## src/rtl/buff_uart_pkg.sv

```systemverilog
// Shared types for the buffered UART transmitter.
// State encoding and line levels used by buff_uart_tx.
package buff_uart_pkg;

  typedef enum logic [2:0] {
    TX_IDLE,
    TX_START,
    TX_DATA,
    TX_PARITY,
    TX_STOP
  } tx_state_t;

  localparam logic UART_IDLE_LEVEL  = 1'b1;
  localparam logic UART_START_LEVEL = 1'b0;

endpackage

```

## src/rtl/uart_tx_fifo.sv

```systemverilog
// Ring-buffer byte queue feeding the UART serializer.
// Push while full is dropped; push and pop may share an edge.
module uart_tx_fifo
  import buff_uart_pkg::*;
#(
  parameter int DW = 8,
  parameter int AW = 4
) (
  input  logic          clk_i,
  input  logic          rst_i,
  input  logic          push_i,
  input  logic [DW-1:0] data_i,
  input  logic          pop_i,
  output logic          full_o,
  output logic          empty_o,
  output logic [DW-1:0] head_o
);

  localparam int DEPTH = 1 << AW;

  logic [DW-1:0] mem_q [DEPTH];
  logic [AW-1:0] wr_q, wr_d;
  logic [AW-1:0] rd_q, rd_d;
  logic [AW:0]   size_q, size_d;
  logic          push_ok;
  logic          pop_ok;

  assign full_o  = (size_q == (AW+1)'(DEPTH));
  assign empty_o = (size_q == '0);
  assign head_o  = mem_q[rd_q];
  assign push_ok = push_i && !full_o;
  assign pop_ok  = pop_i && !empty_o;

  // Pointer and occupancy next-state from accepted push/pop.
  always_comb begin
    wr_d   = wr_q;
    rd_d   = rd_q;
    size_d = size_q;
    if (push_ok) wr_d = wr_q + 1'b1;
    if (pop_ok)  rd_d = rd_q + 1'b1;
    if (push_ok && !pop_ok)      size_d = size_q + 1'b1;
    else if (!push_ok && pop_ok) size_d = size_q - 1'b1;
  end

  // Storage and pointer registers; reset clears the whole queue.
  always_ff @(posedge clk_i) begin
    if (rst_i) begin
      for (int i = 0; i < DEPTH; i++) mem_q[i] <= '0;
      wr_q   <= '0;
      rd_q   <= '0;
      size_q <= '0;
    end else begin
      if (push_ok) mem_q[wr_q] <= data_i;
      wr_q   <= wr_d;
      rd_q   <= rd_d;
      size_q <= size_d;
    end
  end

endmodule

```

## src/rtl/buff_uart_tx.sv

```systemverilog
// Buffered UART transmitter: byte FIFO plus 8N1 serializer.
// Define BUFF_UART_TX_PARITY_EN for 8E1 frames (even parity bit).
module buff_uart_tx
  import buff_uart_pkg::*;
#(
  parameter int data_width           = 8,
  parameter int length_as_power_of_2 = 4,
  parameter int clocks_per_bit       = 16
) (
  input  logic                  clock,
  input  logic                  reset,
  input  logic [data_width-1:0] data_in,
  input  logic                  write_enable,
  output logic                  full,
  output logic                  empty,
  output logic                  busy,
  output logic                  tx
);

  localparam int BW = $clog2(clocks_per_bit);
  localparam int CW = $clog2(data_width + 1);

  tx_state_t             state_q, state_d;
  logic [BW-1:0]         baud_q, baud_d;
  logic [CW-1:0]         bit_q, bit_d;
  logic [data_width-1:0] shift_q, shift_d;
  logic                  tx_q, tx_d;
  logic                  busy_q, busy_d;
  logic                  pop;
  logic [data_width-1:0] head;
  logic                  baud_last;
  logic                  bit_last;
`ifdef BUFF_UART_TX_PARITY_EN
  logic                  par_q, par_d;
`endif

  uart_tx_fifo #(
    .DW (data_width),
    .AW (length_as_power_of_2)
  ) u_fifo (
    .clk_i   (clock),
    .rst_i   (reset),
    .push_i  (write_enable),
    .data_i  (data_in),
    .pop_i   (pop),
    .full_o  (full),
    .empty_o (empty),
    .head_o  (head)
  );

  assign baud_last = (baud_q == BW'(clocks_per_bit - 1));
  assign bit_last  = (bit_q == CW'(data_width - 1));
  assign tx        = tx_q;
  assign busy      = busy_q;

  // Serializer next state; tx is computed for the state being entered.
  always_comb begin
    state_d = state_q;
    baud_d  = baud_q + 1'b1;
    bit_d   = bit_q;
    shift_d = shift_q;
    tx_d    = tx_q;
    pop     = 1'b0;
`ifdef BUFF_UART_TX_PARITY_EN
    par_d   = par_q;
`endif
    unique case (state_q)
      TX_IDLE: begin
        baud_d = '0;
        tx_d   = UART_IDLE_LEVEL;
        if (!empty) begin
          pop     = 1'b1;
          shift_d = head;
          state_d = TX_START;
          tx_d    = UART_START_LEVEL;
`ifdef BUFF_UART_TX_PARITY_EN
          par_d   = ^head;
`endif
        end
      end
      TX_START: begin
        if (baud_last) begin
          baud_d  = '0;
          bit_d   = '0;
          state_d = TX_DATA;
          tx_d    = shift_q[0];
        end
      end
      TX_DATA: begin
        if (baud_last) begin
          baud_d = '0;
          if (bit_last) begin
`ifdef BUFF_UART_TX_PARITY_EN
            state_d = TX_PARITY;
            tx_d    = par_q;
`else
            state_d = TX_STOP;
            tx_d    = UART_IDLE_LEVEL;
`endif
          end else begin
            shift_d = shift_q >> 1;
            tx_d    = shift_d[0];
            bit_d   = bit_q + 1'b1;
          end
        end
      end
`ifdef BUFF_UART_TX_PARITY_EN
      TX_PARITY: begin
        if (baud_last) begin
          baud_d  = '0;
          state_d = TX_STOP;
          tx_d    = UART_IDLE_LEVEL;
        end
      end
`endif
      TX_STOP: begin
        if (baud_last) begin
          baud_d = '0;
          if (!empty) begin
            pop     = 1'b1;
            shift_d = head;
            state_d = TX_START;
            tx_d    = UART_START_LEVEL;
`ifdef BUFF_UART_TX_PARITY_EN
            par_d   = ^head;
`endif
          end else begin
            state_d = TX_IDLE;
            tx_d    = UART_IDLE_LEVEL;
          end
        end
      end
      default: begin
        baud_d  = '0;
        state_d = TX_IDLE;
        tx_d    = UART_IDLE_LEVEL;
      end
    endcase
    busy_d = (state_d != TX_IDLE);
  end

  // Serializer registers; reset abandons any frame in flight.
  always_ff @(posedge clock) begin
    if (reset) begin
      state_q <= TX_IDLE;
      baud_q  <= '0;
      bit_q   <= '0;
      shift_q <= '0;
      tx_q    <= UART_IDLE_LEVEL;
      busy_q  <= 1'b0;
`ifdef BUFF_UART_TX_PARITY_EN
      par_q   <= 1'b0;
`endif
    end else begin
      state_q <= state_d;
      baud_q  <= baud_d;
      bit_q   <= bit_d;
      shift_q <= shift_d;
      tx_q    <= tx_d;
      busy_q  <= busy_d;
`ifdef BUFF_UART_TX_PARITY_EN
      par_q   <= par_d;
`endif
    end
  end

endmodule
```

## config.mk

```make
export PLATFORM = ihp-sg13g2
export DESIGN_NAME = buff_uart_tx
export DESIGN_NICKNAME = d
export VERILOG_FILES = /design/src/rtl/buff_uart_pkg.sv /design/src/rtl/uart_tx_fifo.sv /design/src/rtl/buff_uart_tx.sv
export SDC_FILE = /design/constraint.sdc
export NUM_CORES = 1
export LEC_CHECK = 0
export BUFFER_PORTS_ARGS = -buffer_cell sg13g2_buf_2
export CAP_MARGIN = 5
export CORE_MARGIN = 25
export CORE_UTILIZATION = 35
export CTS_CLUSTER_DIAMETER = 200
export DETAILED_ROUTE_END_ITERATION = 10
export GPL_TIMING_DRIVEN = 1
export MAX_ROUTING_LAYER = Metal4
export PLACE_DENSITY_LB_ADDON = 0.1
export SLEW_MARGIN = 20
export SYNTH_ARGS = -nofsm -noshare
export SYNTH_HDL_FRONTEND = slang
export SYNTH_SLANG_ARGS = --single-unit
```

## constraint.sdc

```tcl
create_clock -name clock -period 1.5 [get_ports clock]
set_input_delay 0.3 -clock clock [delete_from_list [all_inputs] [get_ports clock]]
set_output_delay 0.3 -clock clock [all_outputs]
set_load 0.005 [all_outputs]
```

* Yosys cells after proc, flatten, opt, wreduce, memory -nomap -nowiden
Memory sizes are Yosys's and may differ from the RTL's. A register that Yosys moved wholly into a read port is not among the register bits.
Index checks and enable logic that the tools add are counted.
Widths: inputs -> output; s select.
** Word-level totals
- Register bits :: 34
- Memory bits (writable) :: 128
- Input port bits :: 11
- Output and inout bits :: 4
- Word-level logic and storage cells :: 84
- Memories kept :: 1
** Memories
- u_fifo.mem_q :: depth 16, width 8, rd ports 1, clocked after memory_dff 1, write ports 16, RTL line uart_tx_fifo.sv:21 : logic [DW-1:0] mem_q [DEPTH];
** Cells by class
- Add/subtract/negate cells :: 6
- Equality and inequality tests :: 10
- Mux-type cells :: 37
- Bitwise operators :: 1
- Reductions and logical operators :: 20
** Operators by type and width (count)
- $mux 8 :: 5
- $mux 4 :: 6
- $pmux 8 s3 :: 1
- $add 4x1->4 const B :: 4
- $mux 3 :: 5
- $mux 1 :: 14
- $pmux 3 s4 :: 1
- $mux 5 :: 2
- $ne 2x2->1 const B :: 4
- $pmux 4 s2 :: 1
- $reduce_and 4->1 :: 2
- $reduce_or 8->1 :: 1
- $reduce_bool 3->1 :: 2
- $reduce_or 3->1 :: 2
- $add 5x1->5 const B :: 1
- $eq 5x5->1 const B :: 1
- $logic_not 5->1 :: 1
- $sub 5x1->5 const B :: 1
- $eq 4x3->1 const B :: 1
- $eq 4x4->1 const B :: 1
- $logic_and 1x1->1 :: 4
- $logic_not 1->1 :: 4
- $pmux 1 s4 :: 1
- $reduce_bool 2->1 :: 2
- 7 further kinds :: 7

* Depth between registers and ports, before layout
Gate-level depths: netlist of the first run.
- Depth in word-level cells :: 8
- Mapped depth :: 10
- Mapped depth without buffers :: 6

* Modules after synthesis
From an unflattened synthesis of the first run, not the netlist that was laid out.
** Second synthesis, totals
- Cells, all modules :: 773
- Area total of the unflattened synthesis :: 16006.0 µm²
** By module, submodules not included
- uart_tx_fifo :: instances 1, cells an instance 646, area each 13857.8 µm², seq. area each 7103.4 µm²
- buff_uart_tx :: instances 1, cells an instance 127, area each 2148.2 µm², seq. area each 1028.8 µm²

* Worst setup path before layout of the first run
OpenSTA, ideal clock, no wires.
- Path kind :: reg2reg
- Start point :: reg u_fifo.size_q[0]
- End point :: mem u_fifo.mem_q[4][0]
- Setup time :: 122 ps
- Data arrival time :: 1128 ps
- Required time :: 1378 ps
- Path slack :: 250 ps
- Stages on the path, launching flop included :: 9
- Path buffers :: 3
- Clock period less this slack :: 1250 ps
- Path through :: dfrbpq_1 > buf_16 > or4_2 > o21ai_1 > buf_4 > nor3_2 > nand3_1 > buf_4 > mux2_1
** RTL lines
- start: declaration :: RTL line uart_tx_fifo.sv:24 : logic [AW:0] size_q, size_d;
- start signal: assignment :: RTL line uart_tx_fifo.sv:56 : size_q <= size_d;
- end: declaration :: RTL line uart_tx_fifo.sv:21

* Worst setup path in the final report of the first run
- Start point :: reg u_fifo.size_q[0]
- End point :: out empty
** Between the ends
- Cells in the longest elaborated chain, start to end :: 1
** RTL lines
- $logic_not 5->1 :: RTL line uart_tx_fifo.sv:29 : assign empty_o = (size_q == '0);
- end: declaration :: RTL line buff_uart_tx.sv:15 : output logic empty,
Every way passes these cells.

==> impl_metrics.csv, run 1 <==
group,metric,value,unit
run_status,status,"complete, but fails checks",
run_status,violations,"fanout limit",
drt,drc,0,
sta,worst_slew_pin_slew,0.320,ns
clock_tree,ctsHoldBuffers,0,
layout,syn_to_final_growth,19.9,%
global_route,metal4_usage,0,%
clock_tree,clk_pin_slew,0.03,ns
critical_path,cp_data_arrival_time,1.10,ns
sta,skew,0.00629,ns
yosys,synth.top_cell.area_share,52.2,%
yosys,syn_area_per_cell,19.6,um2
clock_tree,clockBufferDepth,3,
placed_design,gp_congestion,0.561,
global_route,gr-total-overflow,0,
sta,fin_crit,1.40,ns
yosys,synthCells,796,
placed_design,dp_hpwl,20900,um
global_route,grt_first_pass_wirelength,44200,um
sta,fanout_violations,1,
yosys,synth_comb_area_leader,"multiplexers",
yosys,synth_compound_area_share,7.68,%
drt,avgViaCountPerCell,5.54,
clock_tree,cts-root-buf,"buf_8",
yosys,yosys_most_used_dff,"dfrbpq_1",
drt,dr.first_iter.drc_count,286,
floorplanning,die_h,261,um
placed_design,place_inst,1004,
drt,dr.pass1.iters,4,
clock_tree,numCtsBuffers,49,
floorplanning,num_rows,55,
global_route,grt_usage,7.83,%
floorplanning,die-area,0.0681,mm2
critical_path,worstSetupPathType,"flop to output pin",
flow_run,cap_violations,0,
sta,rsz0062_at_grt,"yes",
global_route,antenna_found_initial,0,
drt,drtAntennaViolNets,0,
floorplanning,taps,0,
yosys,syn_area,0.0156,mm2
floorplanning,start_util,35.6,%
layout,nets,1073,
global_route,grt_max_degree,17,
drt,detailroute.via_count,5903,
sta,setup_tns,0,ns
critical_path,critical_path.endpoint_type,"output pin",
critical_path,crit_fanout,8,
yosys,yosys.area_share.simple,15.4,%
clock_tree,clock_latency,0.37,ns
yosys,ys_ff_latch,166,
yosys,yosys-top-cells-count,"166 x dfrbpq_1, 114 x nand2_1, 79 x nor2b_1",
yosys,synthMuxAreaShare,16.6,%
yosys,synth_cell_types,34,
yosys,yosys_warnings,1,
min_path,hp-class,"input port to flop",
floorplanning,pin_count,15,
critical_path,required,1.20,ns
sta,finalCritPeriodShare,93.0,%
power,vdd_drop_max,7700,uV
placed_design,dpl-instance-area,0.0170,mm2
drt,wl_per_cell,26.7,um
floorplanning,core,0.0437,mm2
yosys,synthMostInstantiatedCell,"dfrbpq_1",
global_route,metal2_usage,13.3,%
floorplanning,die_w,261,um
layout,diodes,0,
sta,fmax,0.717,GHz
layout,finalInstanceArea,0.0187,mm2
yosys,yosys.area.top_type,"dfrbpq_1",
yosys,synth.area.top_cells,"dfrbpq_1 52%, mux2_1 8.5%, mux4_1 8.1%",
placed_design,io_buffers,14,
sta,slew_headroom,87.2,%
critical_path,critPathLaunchType,"flop",
sta,finalHoldViolCount,0,
yosys,synth_seq_area_share,52.2,%
layout,drive_gt1_share,11.6,%
power,power_density,671,mW/mm2
sta,setup_violations,0,
clock_tree,clkSinkCount,166,
drt,drt-total-wl,28500,um
power,leakage,1670,nW
global_route,grt_busiest_layer,"Metal2",
clock_tree,h-tree-depth,5,
layout,finalNonFillerCells,1066,
sta,drv_slew,0,
global_route,grt_pass1_vias,6343,
clock_tree,cts_tree,"built",
yosys,synth-xor-area-share,1.49,%
global_route,metal3_usage,9.67,%
[report_power, final]
group / internal (mW) / switching [mW]
combinational: 0.695 / 0.746
sequential: 6.30 / 0.111
clock: 3.17 / 1.49
total: 10.2 / 2.35
[critical path, cell delays in order, from the launching register on]
cell and delay, ns:
dfrbpq_1 0.18, buf_4 0.10, nor4_2 0.23, nand2_2 0.11, inv_1 0.04, buf_2 0.07
[through the flow]
step | setup slack, ns | total power, mW | hold WS [ns] | util (%)
4_1_cts | 0.00657 | 12.5 | 0.0671 | 42.5
3_5_place_dp | 0.0179 | 7.84 | 0.284 | 38.9
5_1_grt | -0.0175 | 13.0 | 0.0788 | 42.7
6_report | 0.105 | 12.5 | 0.0947 | 42.7
2_1_floorplan | 0.250 | 7.58 | 0.259 | -
3_3_place_gp | 0.0215 | 7.85 | 0.283 | 38.9
[sequential cells by signal, summed over array words and instances (netlist names), named ones only]
name,count
state_q,3
u_fifo.mem_q,128
bit_q,4
shift_q,8
u_fifo.wr_q,4
u_fifo.size_q,5
u_fifo.rd_q,4
tx,1
baud_q,4
busy,1
[cells by family after synthesis]
group           count (synthesis)
simple gates                  283
flops                         166
compound gates                124
mux                           106
buf+inv                       100
xor+xnor                       16
other cells                     1
[per-layer routing]
metal,vias up,wire length [um]
Metal2,2596,15100
Metal3,41,13100
Metal4,0,226
Metal1,3266,-
Metal5,-,0
[path summary, 6_finish.rpt]
kind / slack [ns] / endpoint / startpoint / depth (start not counted)
worst min register to register: 0.29 / bit_q[3] / bit_q[3] / 2
worst max-delay path: 0.10 / empty / u_fifo.size_q[0] / 5
worst max register to register: 0.13 / u_fifo.size_q[1] / u_fifo.size_q[0] / 10
worst min-delay path: 0.09 / u_fifo.wr_q[3] / reset / 2
[placed cells by master, fill, tap and decap left out, types with 33 or more instances in the layout]
cell / n
tiehi: 166
buf_2: 36
buf_1: 71
dfrbpq_1: 166
mux4_1: 33
buf_8: 43
nand2_1: 113
o21ai_1: 64
nor2b_1: 79
nor2_1: 37
mux2_1: 73
[cell type report]
| class | instances | area, um2 |
|---|---|---|
| Tie cell | 166 | 1200 |
| Inverter | 20 | 109 |
| Clock buffer | 49 | 1500 |
| Sequential cell | 166 | 8130 |
| Timing Repair Buffer | 130 | 1270 |
| Clock inverter | 6 | 32.7 |
| Fill cell | 2618 | 25100 |
| Multi-Input combinational cell | 529 | 6410 |
[what timing repair did]
| item | CTS | global route |
|---|---|---|
| setup endpoints to repair | 3 | 49 |
| gates resized for setup | 1 | 9 |
| cloned | 0 | 0 |
| setup buffers | 2 | 5 |
| pin swaps | 2 | 5 |
Power figures use the tool's default switching activity.
==> inputs of run 2 (changes only) <==
- HOLD_SLACK_MARGIN: not set -> 0.02
- SETUP_SLACK_MARGIN: not set -> 0.2
==> run 2 against run 1 <==
Against the previous run: the run still ends with fanout limit unresolved; combinational power up 34%; sequential power about the same; first-iteration DRC count down 1.4%; cell area up 5.9%; via count up 3.0%; worst setup slack worse by 0.0034 ns; wire length up 2.7%.
==> impl_metrics.csv, run 2 (same netlist as run 1, synthesis figures left out) <==
group,metric,value,unit
run_status,status,"complete, but fails checks",
run_status,violations,"fanout limit",
critical_path,critPathLaunchType,"flop",
floorplanning,die_w,261,um
critical_path,crit_fanout,7,
critical_path,slowest_stage,"nor4_2",
drt,avgViaCountPerCell,5.50,
global_route,grt_usage,7.89,%
power,vdd_drop_max,7840,uV
clock_tree,cts-root-buf,"buf_8",
sta,drv_slew,0,
critical_path,cpPeakStageDelay,0.23,ns
drt,detailroute.via_count,6082,
global_route,grt_max_degree,17,
sta,skew,0.00694,ns
drt,drtAntennaViolNets,0,
clock_tree,cts_tree,"built",
placed_design,gp_congestion,0.561,
clock_tree,clockBufferDepth,3,
critical_path,cp_data_arrival_time,1.65,ns
sta,fanout_violations,1,
critical_path,crit_chain,"buf_8, nor4_2, buf_1, buf_1, a221oi_1, buf_2, buf_8, nand3b_1, o21ai_1, xnor2_1, nor2_1",
sta,finalHoldViolCount,0,
flow_run,cap_violations,0,
layout,syn_to_final_growth,26.9,%
floorplanning,start_util,35.6,%
placed_design,io_buffers,14,
min_path,hp-class,"input port to flop",
floorplanning,pin_count,15,
sta,setup_tns,0,ns
floorplanning,die-area,0.0681,mm2
floorplanning,taps,0,
layout,final_common_cell,"tiehi",
clock_tree,ctsHoldBuffers,0,
layout,top_register,"u_fifo.mem_q",
clock_tree,clock_latency,0.37,ns
drt,drc,0,
critical_path,required,1.75,ns
sta,fin_crit,1.40,ns
power,fin_total_pwr,13.0,mW
drt,drt-total-wl,29200,um
layout,diodes,0,
floorplanning,die_h,261,um
drt,wl_per_cell,26.4,um
clock_tree,clk_pin_slew,0.03,ns
critical_path,crit_family,"buffers and inverters",
critical_path,crit_buf_inv,5,
drt,dr.first_iter.drc_count,282,
sta,worst_slew_pin_slew,0.285,ns
clock_tree,numCtsBuffers,49,
layout,largestRegisters,"u_fifo.mem_q (128), shift_q (8), u_fifo.size_q (5)",
global_route,grt_first_pass_wirelength,44600,um
sta,rsz0062_at_grt,"yes",
global_route,antenna_found_initial,0,
sta,fmax,0.715,GHz
drt,dr.pass1.iters,4,
floorplanning,num_rows,55,
layout,largest_reg_flops,128,
layout,nets,1112,
power,power_density,660,mW/mm2
global_route,grt_pass1_vias,6427,
power,leakage,1620,nW
layout,drive_gt1_share,18.6,%
clock_tree,h-tree-depth,5,
placed_design,pre_cts_ws,0.0179,ns
layout,layout_common_cells,"166 x tiehi, 159 x dfrbpq_1, 82 x nand2_1, 82 x buf_1, 76 x nor2b_1",
critical_path,worstSetupPathType,"flop to flop",
sta,slew_headroom,88.6,%
clock_tree,clkSinkCount,166,
placed_design,dp_hpwl,20900,um
sta,setup_slack,0.101,ns
global_route,gr-total-overflow,0,
sta,finalCritPeriodShare,93.3,%
sta,setup_violations,0,
critical_path,critical_path.endpoint_type,"flop",
floorplanning,core,0.0437,mm2
run 2: cell count changes in the layout (fill, tap and decap cells not counted), moves of 6 or more:
cell	before	now
buf_4	13	7
buf_8	43	72
nand2_2	3	34
nand2_1	113	82
dfrbpq_1	166	159
buf_1	71	82
dfrbpq_2	0	7
run 2: per-stage QoR:
| step | cell area [um2] | cells | hold slack, ns | utilization (%) |
|---|---|---|---|---|
| final | 19800 | 1105 | 0.0972 | 45.2 |
| after detailed placement | 17000 | 1004 | 0.284 | 38.9 |
| after floorplan | 16800 | 961 | 0.259 | - |
| after global routing | 19800 | 1105 | 0.0780 | 45.2 |
| after global placement | 17000 | 1004 | 0.283 | 38.9 |
| after CTS | 19000 | 1081 | 0.0671 | 43.5 |
run 2: worst paths after layout:
| kind | depth (start not counted) | slack, ns | start | end |
|---|---|---|---|---|
| setup / recovery | 11 | 0.10 | u_fifo.size_q[2] | u_fifo.size_q[1] |
| hold / removal | 2 | 0.1 | reset | u_fifo.wr_q[3] |
| setup reg to reg | 11 | 0.10 | u_fifo.size_q[2] | u_fifo.size_q[1] |
| hold reg to reg | 1 | 0.28 | baud_q[0] | baud_q[0] |
run 2: report_power, final:
| group | total [mW] | internal, mW | switching (mW) |
|---|---|---|---|
| clock network | 4.67 | 3.17 | 1.49 |
| registers | 6.43 | 6.31 | 0.120 |
| logic | 1.93 | 1.06 | 0.866 |
run 2: area by class of cell:
class                           instances  area, um2
Clock buffer                           49       1500
Clock inverter                          6       32.7
Fill cell                            2573      24000
Inverter                               20        112
Multi-Input combinational cell        529       6580
Sequential cell                       166       8140
Tie cell                              166       1200
Timing Repair Buffer                  169       2170
run 2: repair_timing:
item / CTS / global route
setup buffers: 22 / 24
gates resized for setup: 50 / 90
endpoints found under the setup margin: 109 / 145
pin swaps: 17 / 70
run 2: layer usage:
layer	share of wire (%)	wire length, um	track usage (%)
Metal2	53	15600	13.4
Metal3	46	13300	9.71
Metal4	1.2	360	0.0252
Metal5	0	0	-
==> inputs of run 3 (changes only) <==
- CAP_MARGIN: 5 -> 20
- CORE_UTILIZATION: 35 -> 55
- SYNTH_HIERARCHICAL: not set -> 1
==> run 3 against run 2 <==
Against the previous run: the flow still finishes with violations (fanout limit); synthesized area grew 2.8%; synthesized cell count shrank 2.9%; hold slack gained 0.039 ns; non-clock buffer count shrank 29; register-to-register slack gained 0.07 ns; utilization grew 24 points; worst setup slack gained 0.070 ns; global-route usage grew 2.8 points; critical path type unchanged; critical endpoint is now u_fifo/size_q[1]; highest routed layer unchanged.
==> impl_metrics.csv, run 3 <==
group,metric,value,unit
critical_path,cpPeakStageDelay,0.20,ns
power,vdd_drop_max,5320,uV
yosys,ys_ff_latch,166,
critical_path,slowest_stage,"dfrbpq_1",
floorplanning,core,0.0283,mm2
drt,drtAntennaViolNets,0,
placed_design,gp_congestion,0.577,
global_route,grt_busiest_layer,"Metal2",
drt,dr.pass1.iters,4,
clock_tree,ctsHoldBuffers,0,
critical_path,cp_data_arrival_time,1.58,ns
yosys,yosys_most_used_dff,"dfrbpq_1",
critical_path,regToRegSetupSlack,0.17,ns
critical_path,critical_path.most_common_cell,"buf_1",
layout,nets,1060,
sta,fmax,0.752,GHz
yosys,synth_seq_area_share,50.8,%
critical_path,r2r_end,"u_fifo/size_q[1]",
floorplanning,start_util,56.6,%
sta,hold_ws,0.137,ns
layout,largest_reg_flops,128,
floorplanning,taps,0,
sta,setup_tns,0,ns
layout,diodes,0,
yosys,syn_area,0.0160,mm2
placed_design,io_buffers,14,
global_route,grt_pass1_vias,6497,
sta,setup_violations,0,
layout,syn_to_final_growth,21.4,%
yosys,synth_cell_types,38,
critical_path,cp-startpoint,"baud_q[3]",
global_route,metal4_usage,0.0908,%
clock_tree,cts_tree,"built",
power,fin_total_pwr,13.0,mW
yosys,yosys.area.top_type,"dfrbpq_1",
drt,wl_metal3,12300,um
clock_tree,clkSinkCount,166,
clock_tree,clockBufferDepth,3,
drt,avgViaCountPerCell,5.79,
critical_path,reg2reg_depth,8,
yosys,synthMostInstantiatedCell,"dfrbpq_1",
layout,final_common_cell,"tiehi",
placed_design,dp_hpwl,19900,um
layout,finish.utilization,68.7,%
critical_path,critPathLaunchType,"flop",
run_status,violations,"fanout limit",
critical_path,crit_chain,"nand4_1, buf_2, a21oi_2, nor2b_2, buf_1, buf_1, a221oi_1, mux2_1",
yosys,yosys_warnings,4,
critical_path,r2r-start,"baud_q[3]",
sta,fin_crit,1.33,ns
critical_path,crit_family,"compound AO/OA/AOI/OAI gates",
power,power_density,667,mW/mm2
yosys,syn_area_per_cell,20.7,um2
floorplanning,num_rows,44,
drt,drt-total-wl,27800,um
drt,dr.first_iter.drc_count,293,
sta,finalHoldViolCount,0,
layout,drive_gt1_share,14.0,%
clock_tree,clk_pin_slew,0.03,ns
drt,wl_metal2,14800,um
clock_tree,clock_latency,0.37,ns
critical_path,worstSetupPathType,"flop to flop",
floorplanning,die-area,0.0487,mm2
global_route,metal3_usage,12.5,%
critical_path,crit_fanout,6,
sta,drv_slew,0,
layout,layout_common_cells,"166 x tiehi, 160 x dfrbpq_1, 132 x mux2_1, 129 x nor2b_1, 84 x buf_1",
power,leakage,684,nW
yosys,yosys-top-cells-count,"166 x dfrbpq_1, 137 x nor2b_1, 132 x mux2_1",
drt,wl_metal4,676,um
clock_tree,numCtsBuffers,49,
layout,top_register,"u_fifo/mem_q",
global_route,grt_max_degree,17,
floorplanning,die_h,221,um
critical_path,crit_buf_inv,3,
drt,wl_per_cell,26.4,um
min_path,hp-class,"input port to flop",
critical_path,required,1.75,ns
layout,largestRegisters,"u_fifo/mem_q (128), shift_q (8), u_fifo/size_q (5)",
critical_path,path_depth,8,
drt,detailroute.via_count,6098,
global_route,antenna_found_initial,0,
sta,skew,0.00570,ns
critical_path,crit_end,"u_fifo/size_q[1]",
global_route,gr-total-overflow,0,
run_status,status,"complete, but fails checks",
global_route,grt_usage,10.7,%
global_route,metal2_usage,19.0,%
flow_run,cap_violations,0,
yosys,synth.top_cell.area_share,50.8,%
sta,finalCritPeriodShare,88.6,%
clock_tree,cts-root-buf,"buf_8",
sta,worst_slew_pin_slew,0.281,ns
critical_path,critical_path.endpoint_type,"flop",
global_route,grt_first_pass_wirelength,43800,um
yosys,synth.area.top_cells,"dfrbpq_1 51%, mux2_1 15%, nor2b_1 7.8%",
clock_tree,h-tree-depth,5,
sta,fanout_violations,1,
sta,slew_headroom,88.8,%
sta,rsz0062_at_grt,"yes",
floorplanning,pin_count,15,
yosys,synthCells,773,
floorplanning,die_w,221,um
drt,drc,0,
[run 3: layout make-up]
cell class / count / area, um2
Clock buffer: 50 / 1510
Inverter: 21 / 116
Clock inverter: 6 / 32.7
Fill cell: 1261 / 8830
Multi-Input combinational cell: 505 / 7000
Tie cell: 166 / 1200
Timing Repair Buffer: 140 / 1420
Sequential cell: 166 / 8140
[run 3: what timing repair did]
item	in CTS	in global routing
resized for setup	19	44
hold endpoints to repair	0	0
pin swaps	6	17
setup buffers	15	12
endpoints found under the setup margin	135	154
[run 3: cells by family (layout without fill, tap and decap cells)]
kind of cell	Yosys count	in the layout	share of synthesized area (%)
muxes	164	164	22.6
buffers and inverters	100	217	6.14
other	2	166	0.0907
and+or+nand+nor	273	273	15.7
AOI/OAI and AO/OA	60	60	3.93
xor gates and xnor gates	8	8	0.725
DFF	166	166	50.8
[run 3: stage by stage]
| stage | cell area, um2 | instances | setup slack [ns] |
|---|---|---|---|
| 2_1_floorplan | 17200 | 937 | 0.143 |
| 3_3_place_gp | 17300 | 971 | 0.0782 |
| 3_5_place_dp | 17300 | 971 | 0.0738 |
| 4_1_cts | 19100 | 1042 | 0.162 |
| 5_1_grt | 19400 | 1054 | 0.0936 |
| 6_report | 19400 | 1054 | 0.171 |
[run 3: worst min-delay path by stage]
stage                              startpoint             endpoint  slack (ns)  depth (start not counted)
final                              data_in[0]   u_fifo/mem_q[7][0]        0.14                          2
after global placement              baud_q[3]            baud_q[3]        0.29                          2
after CTS                          data_in[0]   u_fifo/mem_q[7][0]        0.11                          2
after floorplan                     baud_q[3]            baud_q[3]        0.28                          2
after global routing               data_in[0]   u_fifo/mem_q[7][0]        0.11                          2
after detailed placement  u_fifo/mem_q[15][7]  u_fifo/mem_q[15][7]        0.29                          2
[run 3: report_power, final]
group	internal, mW	switching (mW)
registers	6.32	0.127
logic	1.05	0.844
clock network	3.18	1.44
total	10.5	2.41
[run 3: worst reg2reg max path: cells and delay by family, from the launching register on]
family | cells | stage delay, ns
AND/OR/NAND/NOR | 2 | 0.23
flip-flops | 1 | 0.20
AO/OA/AOI/OAI | 2 | 0.31
buffers and inverters | 3 | 0.28
multiplexers | 1 | 0.19
[run 3: routing by layer]
| metal | up-vias | part of all wire, % |
|---|---|---|
| Metal1 | 3237 | - |
| Metal2 | 2751 | 53 |
| Metal3 | 110 | 44 |
| Metal4 | 0 | 2.4 |
| Metal5 | - | 0 |
